### src/rtl/otn_rx_deframer.sv
// otn_rx_deframer: serial OTN receiver (bit recovery, FAS hunt/flywheel, byte delivery) and ARQ ack transmitter.
// Define RX_STATS_EN to add saturating frame, FAS-miss and NACK counters.
module otn_rx_deframer #(
   parameter int          CLKS_PER_BIT = 868,
   parameter int          FRAME_BYTES  = 64,
   parameter logic [15:0] FAS_WORD     = 16'hF628,
   parameter int          FAS_MISS_MAX = 2,
   parameter logic [7:0]  ACK_CODE     = 8'hA5,
   parameter logic [7:0]  NACK_CODE    = 8'h5A
) (
   input  logic       i_clk,
   input  logic       i_rst_n,
   input  logic       i_otn_tx_data,
   output logic       o_otn_rx_ack,
   input  logic       i_arq_en,
   input  logic       i_crc_err,
   input  logic       i_crc_err_valid,
   input  logic       i_tx_fifo_ready,
   output logic [7:0] o_frame_data,
   output logic       o_frame_data_valid,
   output logic       o_frame_data_fas,
   output logic       o_locked,
   output logic       o_drop
`ifdef RX_STATS_EN
   ,
   output logic [15:0] o_stat_frames,
   output logic [15:0] o_stat_fas_miss,
   output logic [15:0] o_stat_nack
`endif
);
   localparam int PW = $clog2(CLKS_PER_BIT);
   localparam int IW = $clog2(FRAME_BYTES);
   typedef enum logic {HUNT, SYNC} rx_st_e;
   typedef enum logic [1:0] {TX_IDLE, TX_START, TX_DATA, TX_STOP} tx_st_e;
   rx_st_e         st_q;
   tx_st_e         tx_q;
   logic [1:0]     line_s_q, arq_s_q;
   logic           line_p_q, line_edge, smp, fas_hit, miss_out;
   logic [PW-1:0]  ph_q, tc_q;
   logic [14:0]    win_q;
   logic [15:0]    win_d;
   logic [2:0]     bc_q, tb_q;
   logic [IW-1:0]  idx_q;
   logic [7:0]     miss_q, dat_q, pb_q, sh_q, pc_q, code, tx_code;
   logic           v_q, fas_q, pend_q, ack_q, pv_q, stb, tx_go, tx_last;
   assign line_edge = line_s_q[1] ^ line_p_q;
   assign smp       = !line_edge && ph_q == PW'(CLKS_PER_BIT / 2);
   assign win_d     = {win_q, line_s_q[1]};
   assign fas_hit   = win_d == FAS_WORD;
   assign miss_out  = miss_q + 8'd1 >= 8'(FAS_MISS_MAX);
   assign stb       = i_crc_err_valid && arq_s_q[1];
   assign code      = i_crc_err ? NACK_CODE : ACK_CODE;
   assign tx_go     = tx_q == TX_IDLE && (stb || (pv_q && arq_s_q[1]));
   assign tx_code   = stb ? code : pc_q;
   assign tx_last   = tc_q == PW'(CLKS_PER_BIT - 1);
   always_ff @(posedge i_clk or negedge i_rst_n)
      if (!i_rst_n) begin
         line_s_q <= '0; arq_s_q <= '0; line_p_q <= 1'b0; ph_q <= '0; win_q <= '0;
         st_q <= HUNT; bc_q <= '0; idx_q <= '0; miss_q <= '0;
         v_q <= 1'b0; fas_q <= 1'b0; pend_q <= 1'b0; dat_q <= '0; pb_q <= '0;
      end else begin
         line_s_q <= {line_s_q[0], i_otn_tx_data};
         arq_s_q  <= {arq_s_q[0], i_arq_en};
         line_p_q <= line_s_q[1];
         ph_q     <= (line_edge || ph_q == PW'(CLKS_PER_BIT - 1)) ? '0 : ph_q + PW'(1);
         v_q      <= pend_q;
         fas_q    <= 1'b0;
         pend_q   <= 1'b0;
         if (pend_q) dat_q <= pb_q;
         if (smp) begin
            win_q <= win_d[14:0];
            if (st_q == HUNT) begin
               if (fas_hit) begin
                  st_q <= SYNC; idx_q <= IW'(2); bc_q <= '0; miss_q <= '0;
                  v_q <= 1'b1; fas_q <= 1'b1; dat_q <= win_d[15:8]; pend_q <= 1'b1; pb_q <= win_d[7:0];
               end
            end else begin
               bc_q <= bc_q + 3'd1;
               if (bc_q == 3'd7) begin
                  idx_q <= idx_q == IW'(FRAME_BYTES - 1) ? '0 : idx_q + IW'(1);
                  // byte 0 waits in the window until byte 1 completes the FAS check
                  if (idx_q == IW'(1)) begin
                     if (fas_hit || !miss_out) begin
                        miss_q <= fas_hit ? '0 : miss_q + 8'd1;
                        v_q <= 1'b1; fas_q <= fas_hit; dat_q <= win_d[15:8]; pend_q <= 1'b1; pb_q <= win_d[7:0];
                     end else begin
                        st_q <= HUNT; miss_q <= '0;
                     end
                  end else if (idx_q != '0) begin
                     v_q <= 1'b1; dat_q <= win_d[7:0];
                  end
               end
            end
         end
      end
   always_ff @(posedge i_clk or negedge i_rst_n)
      if (!i_rst_n) begin
         tx_q <= TX_IDLE; tc_q <= '0; tb_q <= '0; sh_q <= '0; ack_q <= 1'b1; pv_q <= 1'b0; pc_q <= '0;
      end else begin
         if (!arq_s_q[1]) pv_q <= 1'b0;
         if (tx_q == TX_IDLE) begin
            tc_q <= '0;
            if (tx_go) begin
               tx_q <= TX_START; sh_q <= tx_code; ack_q <= 1'b0; pv_q <= 1'b0;
            end
         end else begin
            if (stb) begin
               pv_q <= 1'b1; pc_q <= code;
            end
            tc_q <= tx_last ? '0 : tc_q + PW'(1);
            if (tx_last)
               case (tx_q)
                  TX_START: begin tx_q <= TX_DATA; tb_q <= '0; ack_q <= sh_q[0]; end
                  TX_DATA:
                     if (tb_q == 3'd7) begin
                        tx_q <= TX_STOP; ack_q <= 1'b1;
                     end else begin
                        tb_q <= tb_q + 3'd1; sh_q <= {1'b0, sh_q[7:1]}; ack_q <= sh_q[1];
                     end
                  default: tx_q <= TX_IDLE;
               endcase
         end
      end
`ifdef RX_STATS_EN
   logic        chk1, frame_inc, miss_inc, nack_inc;
   logic [15:0] frames_q, fmiss_q, nack_q;
   assign chk1      = smp && st_q == SYNC && bc_q == 3'd7 && idx_q == IW'(1);
   assign frame_inc = smp && fas_hit && (st_q == HUNT || chk1);
   assign miss_inc  = chk1 && !fas_hit;
   assign nack_inc  = tx_go && tx_code == NACK_CODE;
   always_ff @(posedge i_clk or negedge i_rst_n)
      if (!i_rst_n) begin
         frames_q <= '0; fmiss_q <= '0; nack_q <= '0;
      end else begin
         if (frame_inc && frames_q != '1) frames_q <= frames_q + 16'd1;
         if (miss_inc && fmiss_q != '1) fmiss_q <= fmiss_q + 16'd1;
         if (nack_inc && nack_q != '1) nack_q <= nack_q + 16'd1;
      end
   assign o_stat_frames   = frames_q;
   assign o_stat_fas_miss = fmiss_q;
   assign o_stat_nack     = nack_q;
`endif
   assign o_otn_rx_ack       = ack_q;
   assign o_frame_data       = dat_q;
   assign o_frame_data_valid = v_q & i_tx_fifo_ready;
   assign o_frame_data_fas   = fas_q & i_tx_fifo_ready;
   assign o_drop             = v_q & ~i_tx_fifo_ready;
   assign o_locked           = st_q == SYNC;
endmodule

### config.mk
export PLATFORM = ihp-sg13g2
export DESIGN_NAME = otn_rx_deframer
export DESIGN_NICKNAME = d
export VERILOG_FILES = /design/src/rtl/otn_rx_deframer.sv
export SDC_FILE = /design/constraint.sdc
export NUM_CORES = 1
export LEC_CHECK = 0
export BUFFER_PORTS_ARGS = -buffer_cell sg13g2_buf_4
export CORE_AREA = 18 18 158 134
export DETAILED_ROUTE_END_ITERATION = 10
export DIE_AREA = 0 0 176 152
export HOLD_SLACK_MARGIN = 0.12
export PLACE_DENSITY = 0.76
export SYNTH_ARGS = -nofsm -noshare
export SYNTH_HDL_FRONTEND = slang
export SYNTH_SLANG_ARGS = --single-unit
### constraint.sdc
create_clock -name i_clk -period 1.3 [get_ports i_clk]
set_input_delay 0.26 -clock i_clk [delete_from_list [all_inputs] [get_ports i_clk]]
set_output_delay 0.26 -clock i_clk [all_outputs]
set_load 0.02 [all_outputs]
==> metrics list, run 1 <==
- Total via count in the routed design: 3914
- The layout has around 740 filler cells.
- Worst reg-to-reg path cell count: 10
- After detailed routing, the total wire length is around 16000 um.
- Proportion of netlist area held by the largest area contributor: 0.547
- After the last flow step, the layout net total stands at between 600 and 700.
- In this run the deepest clock path goes through 2 buffers.
* Layer carrying the most global-route usage: Metal2
- Die Footprint: 26800 um^2
- The pre-antenna-repair detailed-routing pass consisted of 7 iterations.
- In this run the tightest slew margin relative to its limit is 0.902.
- In this run the worst setup path terminates at idx_q[3].
- Synthesized area per cell: roughly 18 um^2
- Metal4 usage: 0.000669
- Most used standard cell by instance count after synthesis: dfrbpq_1
- The detail route stage leaves a number of antenna-violating nets equal to 0.
- Post-synthesis share of cell area spent on and, or, nand and nor gates: 0.186
- Clock transition at path regs: roughly 30 ps
* Register area share after synthesis: 0.547
- Setup violations remaining at the end of the flow were counted as 15.
- Metal3 routing resource usage after global routing: 0.121
* Height of the chip: about 150 um
* Number of antenna violations at the first check in global routing: 0
- Critical path origin: ph_q[8]
* Status: finished, violations left
* Count of mapped cells out of synthesis: about 480
- IR drop worst, VDD: approximately 0.043 V
- The final reports fail on fanout limit, setup timing.
* Ports: 20
- The worst setup path is launched from a register.
* Largest family of logic cells by synthesized area: simple AND/OR/NAND/NOR gates
- TritonCTS built the clock tree.
- Top_reg_cell synth: dfrbpq_1
- 0 antenna diodes ended up in the layout.
- Max Cap Violations: 0
- Root buffer selected by CTS: buf_8
- Number of buffers added by the clock tree synthesis step: 17
- Setup repair after global routing missed its margin: true
- Maximum clock frequency: roughly 0.73 GHz
- Hold slack final: around 180 ps
- Power Dens Cells: between 700 and 800 nW/um^2
- Largest area contributor in the synthesized netlist: dfrbpq_1
* Last weighted congestion value of the routability-driven placer: 0.458
- Proportion of layout cells with a drive suffix above 1: 0.179
- Tap cell count: 0
* Post-synthesis mux area share: 0.0632
- Worst min path class: input port to async pin
* Cells taking the most area after synthesis: dfrbpq_1, mux2_1, a21oi_1
* Count of final hold-check violations: 0
- Post-route cell area: 10300 um^2
- Die Width: about 180 um
- Final Skew: roughly 6.4 ps
- Vias in the first global route: around 3.8k
- Post-Synthesis Cell Area: around 8300 um^2
- Footprint of the multi-input gates: ~3500 um^2
* Insertion delay to the later sink of the worst-skew pair: ~300 ps
- Worst Path Arrival: ~1500 ps
- Counting instances in the post-synthesis netlist gives the leading cell types as dfrbpq_1, nand2_1, nor2_1.
- Setup total negative slack on the finished layout was measured at -318 ps.
- Worst-margin pin slew: 245 ps
- In this run the worst path has a maximum fanout of 4.
- When the netlist entered floorplanning its net count stood at 482.
- Netlist cell types: 28
- Per-cell routed wire length: 26.0 um
* DPL Wire Length: 11100 um
- Number of rows created at floorplan: 30
- Dividing the detail-routed via count by the number of cells gives 6.50.
- The initial utilization of the core area, before any placement, comes to 0.526.
- Finished Core Util: 0.647
- DRC violations left: 0
* Total leakage power: 425 nW
- Compared with the post-synthesis result, the final layout area differs by 23.1%.
- Worst reg2reg path endpoint: idx_q[3]
* Clock sink count: slightly above 90
* Post-route minimum period: between 1000 and 1500 ps
- GR Util Metal2: 0.203
- The first global-routing pass estimated between 20000 and 25000 um of wire.
* DP Area: between 9000 and 10000 um^2
* Input/output buffers: 19
- In this run the register-to-register setup slack is -70 ps.
- Max H-tree Level: 4
- Synthesis warning total: 1
- Of the total synthesized cell area, the portion taken by XOR and XNOR cells is 0.0349.
- Detailed Route Iter0 Violations: 288
* Critical setup path kind: register to register
- STA puts the critical path data required time at 1470 ps.
- In the finished design, the share of the clock period the worst path needs comes to 1.06.
* Critical R2R Launch: ph_q[8]
- Number of max-fanout violations in the final report: 1
- The synthesized design contains 93 register bits.
- Across every metal layer, demand over resource in global routing totals 0.0789.
- Max-slew violations: 0
- The worst setup path is captured at a register.
- Largest net degree at the start of global routing: 17
- Summed over all layers, the global routing overflow is 0.
- Final worst slack: -72.1 ps
- Seq. cell area: roughly 4600 um^2
* Fraction of the mapped netlist area in compound gates: 0.125
- Core ar.: roughly 16000 um^2
-- layer usage --
layer / vias to the layer above / wire [um]
Metal5: - / 46
Metal4: 5 / 906
Metal3: 177 / 6480
Metal2: 1779 / 8220
Metal1: 1953 / -
-- registers in the layout, summed over array words and instances (netlist names), 2 cells and up --
name	cells
arq_s_q	2
bc_q	3
idx_q	6
line_s_q	2
o_frame_data	8
pb_q	8
pc_q	8
ph_q	10
sh_q	8
tb_q	3
tc_q	10
tx_q	2
win_q	15
-- power by group --
part / switching, mW / internal (mW) / total, mW
Sequential: 0.131 / 4.31 / 4.44
Clock: 0.853 / 1.85 / 2.70
Combinational: 0.382 / 0.304 / 0.686
-- critical path, stage by stage (launching register included) --
cell and delay [ps]:
dfrbpq_2 200, nand2_1 60, nor3_1 110, buf_2 120, nand3_1 170, buf_2 140
buf_4 80, buf_2 80, nor3_1 120, a21oi_1 80, o21ai_1 80
-- worst min-delay path by stage --
stage,startpoint,to,slack [ps],cells past startpoint
after floorplan,arq_s_q[0],arq_s_q[1],180,0
after global placement,line_s_q[0],line_s_q[1],190,0
after detailed placement,arq_s_q[0],arq_s_q[1],190,0
after CTS,i_rst_n,o_frame_data[5],170,1
after global routing,i_rst_n,o_frame_data[5],130,1
final,i_rst_n,o_frame_data[5],180,1
-- cell type report --
type	count	area share
Timing Repair Buffer	137	0.126
Multi-Input combinational cell	333	0.343
Clock buffer	17	0.0731
Inverter	19	0.0103
Sequential cell	93	0.446
Clock inverter	3	0.00159
-- placed cells by master, fill, tap and decap left out, types with 11 or more instances in the layout --
| cell type | synthesis | layout |
|---|---|---|
| a21oi_1 | 43 | 37 |
| buf_1 | 21 | 81 |
| buf_16 | 0 | 16 |
| buf_2 | 6 | 28 |
| buf_4 | 2 | 22 |
| dfrbpq_1 | 93 | 83 |
| inv_1 | 19 | 21 |
| mux2_1 | 29 | 29 |
| nand2_1 | 47 | 45 |
| nand2b_1 | 12 | 12 |
| nand3_1 | 12 | 12 |
| nor2_1 | 46 | 40 |
| o21ai_1 | 41 | 41 |
| xnor2_1 | 11 | 11 |
-- repair_timing --
item	4_1_cts	5_1_grt
pin swaps	6	19
hold endpoints to repair	2	0
setup buffers	8	20
setup endpoints to repair	26	49
hold buffers	2	0
resized for setup	12	42
-- metrics by stage --
step / power (mW) / std cells / setup WS, ps
3_5_place_dp: 5.12 / 553 / -107
3_3_place_gp: 5.07 / 552 / -29.9
6_report: 7.82 / 602 / -72.1
2_1_floorplan: 4.89 / 475 / 1.58
5_1_grt: 8.10 / 602 / -187
4_1_cts: 7.85 / 583 / -0.0946
-- kinds of logic (layout without fill, tap and decap cells) --
group	after synthesis	after routing
mux	29	29
xor+xnor	20	20
simple gates	178	178
buf+inv	49	176
compound gates	106	106
flops	93	93
Note: power is estimated with default switching activity, not from simulation.
==> run 2: changes to the inputs <==
--- a/config.mk
+++ b/config.mk
@@ -7,6 +7,7 @@
 export LEC_CHECK = 0
 export BUFFER_PORTS_ARGS = -buffer_cell sg13g2_buf_4
 export CORE_AREA = 18 18 158 134
+export CTS_BUF_LIST = sg13g2_buf_16
 export DETAILED_ROUTE_END_ITERATION = 10
 export DIE_AREA = 0 0 176 152
 export HOLD_SLACK_MARGIN = 0.12
==> run 2 against run 1 <==
  * Wire length decreased by 1.3%
  * Sequential share of layout area is 0.24 points higher
  * Utilization fell by 0.34 points
  * Worst setup slack improved by 2.3 ps
  * Non-clock buffer count decreased by 10
  * Global-route usage shrank 0.070 points
  * Die area did not move
  * Clock power rose by 2%
  * The flow still finishes with violations (fanout limit, setup timing)
==> metrics list, run 2 (synthesis gave the netlist of run 1 again) <==
* First-pass GRT wire length: 24400 um (-0.64%)
- The setup skew after layout is 4.62 ps (-1.77 ps).
* Die Footprint: 26800 um^2 (unchanged)
* Clock sink count: 93 (unchanged)
* Ports: 20 (unchanged)
* Remaining Overflow, GRT: 0 (unchanged)
- Final WL: 15500 um (-1.3%)
- The via density per instance was 6.46 (-0.70%).
- Most used cells in the layout excluding fill and tap cells: dfrbpq_1, buf_1, nand2_1
- Max Cap Violations: 0 (unchanged)
- Setup repair after global routing could not meet its margin everywhere.
- The iteration count of the initial detailed-routing pass is 4 (-3).
* Max-slew violations: 0 (unchanged)
* Worst min path class: input port to register
- The static leakage power is 429 nW (+0.79%).
- Count of final hold-check violations: 0 (unchanged)
- The detailed placement HPWL came to 11100 um (unchanged).
- The clock edge transition at the registers on the reported setup and hold paths was 20 ps (about the same).
- The minimum setup slack among reg-to-reg paths came to -70 ps (about the same).
- The number of DRC violations after detailed-routing iteration 0 came to 215 (-25%).
- Die Width: 176 um (unchanged)
* Number of nets in the layout: 598 (-1.6%)
* Overall Global Routing Usage: 0.0782 (-0.000697)
- Finished Core Util: 0.644 (-0.00344)
- IR drop worst, VDD: 0.0577 V (+34%)
* Core ar.: 15800 um^2 (unchanged)
- The worst-case setup margin in the final layout was -69.8 ps (+2.29 ps).
* Remaining antenna violation count after routing: 0 (unchanged)
- Starting density of the core: 0.526 (unchanged)
- Largest register by flop count: win_q
- Kind of start point of the critical path: register
* Input/output buffers: 19 (unchanged)
- Antenna diode instance count: 0 (unchanged)
- The number of max-fanout violations in the final report was 1 (unchanged).
- The maximum fanout count along the critical path is 6 (+2).
* Worst-margin pin slew: 242 ps (-2.35 ps)
* Number of endpoints failing setup at the final stage: 11 (-4)
- Fin cells: 592 (-1.7%)
- Tap cell count: 0 (unchanged)
* Number of rows created at floorplan: 30 (unchanged)
- TritonCTS built the clock tree.
- Max FFs per register: 15 (unchanged)
- Vias in the first global route: 3828 (-0.42%)
- The startpoint identified for the worst register-to-register timing path is win_q[1].
- Post-placement cell count: 553 (unchanged)
* Largest net degree at the start of global routing: 17 (unchanged)
- Status: finished, violations left
- Power Dens Cells: 772 nW/um^2 (+1.2%)
* Clock Path Buffers: 2 (unchanged)
- Post-route minimum period: 1370 ps (-2.29 ps)
- Proportion of layout cells with a drive suffix above 1: 0.166 (-0.0139)
* Commonest non-fill, non-tap cell in the layout: dfrbpq_1
* Number of antenna violations at the first check in global routing: 0 (unchanged)
- Maximum clock frequency: 0.730 GHz (+0.17%)
* Largest registers: win_q: 15 flops, ph_q: 10 flops, tc_q: 10 flops
- The data arrival time at the worst-slack endpoint was 1470 ps (-70 ps).
- The area growth from synthesis to layout is 22.5%.
* Insertion delay to the later sink of the worst-skew pair: 210 ps (-90 ps)
- Max H-tree Level: 4 (unchanged)
- Root buffer selected by CTS: buf_16
- Per-cell routed wire length: 26.1 um (+0.38%)
* Failing checks: fanout limit, setup timing
- The required time at the endpoint of the critical path is 1400 ps (-70 ps).
* Type of element capturing the critical path: register
* DRC violations left: 0 (unchanged)
- Critical path origin: win_q[1]
* Number of buffers added by the clock tree synthesis step: 17 (unchanged)
- The relative slew slack came to 0.903 (+0.000939).
- Height of the chip: 152 um (unchanged)
- Worst hold path startpoint: i_otn_tx_data
- Total via count in the routed design: 3822 (-2.4%)
- Critical setup path kind: register to register
- The weighted congestion reported at the end of routability-driven placement came to 0.458 (unchanged).
* Final Cycle Share: 1.05 (-0.00176)
-- run 2: cell count changes in the layout (fill, tap and decap cells not counted) --
cell	delta
and2_1	+1
buf_8	+1
and2_2	-1
a21oi_2	-1
a21oi_1	+1
dlygate4sd3_1	-1
buf_2	-9
nor2_1	+1
buf_1	-2
buf_16	+1
nor2_2	-1
-- run 2: layout make-up --
cell class	instances	area (um^2)
Clock buffer	17	771
Clock inverter	3	16.3
Fill cell	744	5640
Inverter	19	105
Multi-Input combinational cell	333	3510
Sequential cell	93	4570
Timing Repair Buffer	127	1220
-- run 2: critical path, stage by stage, from the launching register on --
cell      delay, ps
dfrbpq_1        180
or2_1           120
nor4_2          210
nand2_1         110
buf_1           150
a21o_2          200
buf_1           100
o21ai_1          90
and2_1          100
-- run 2: power breakdown --
| part | total (mW) | switching, mW | internal [mW] |
|---|---|---|---|
| logic | 0.684 | 0.381 | 0.303 |
| clock network | 2.75 | 0.855 | 1.89 |
| registers | 4.44 | 0.130 | 4.31 |
| total | 7.87 | 1.37 | 6.51 |
-- run 2: path summary, 6_finish.rpt --
path	cells past startpoint	end
max	8	o_frame_data[7]
min	1	line_s_q[0]
max reg2reg	8	o_frame_data[7]
min reg2reg	0	line_s_q[1]
max in group asynchronous	4	tc_q[7]
min in group asynchronous	1	o_frame_data[5]
-- run 2: repair_timing --
action,CTS,global route
setup buffers,3,16
pin swaps,4,17
endpoints found under the hold margin,1,0
endpoints found under the setup margin,26,48
resized for setup,9,40
hold buffers,1,0
-- run 2: metal layers --
layer   global-route usage  routed length, um
Metal2               0.202               8160
Metal3               0.120               6510
Metal4            0.000502                760
Metal5                   0                 16
-- run 2: through the flow --
| step | hold WS [ps] | cell area, um^2 | setup WS, ps | power (mW) | setup TNS, ps |
|---|---|---|---|---|---|
| CTS | 127 | 9890 | 1.56 | 7.89 | 0 |
| global route | 121 | 10200 | -116 | 8.14 | -1780 |
| floorplan | 184 | 8330 | 1.58 | 4.89 | 0 |
| global placement | 191 | 9020 | -29.9 | 5.07 | -57.4 |
| finish | 133 | 10200 | -69.8 | 7.87 | -351 |
| detailed placement | 186 | 9030 | -107 | 5.12 | -954 |
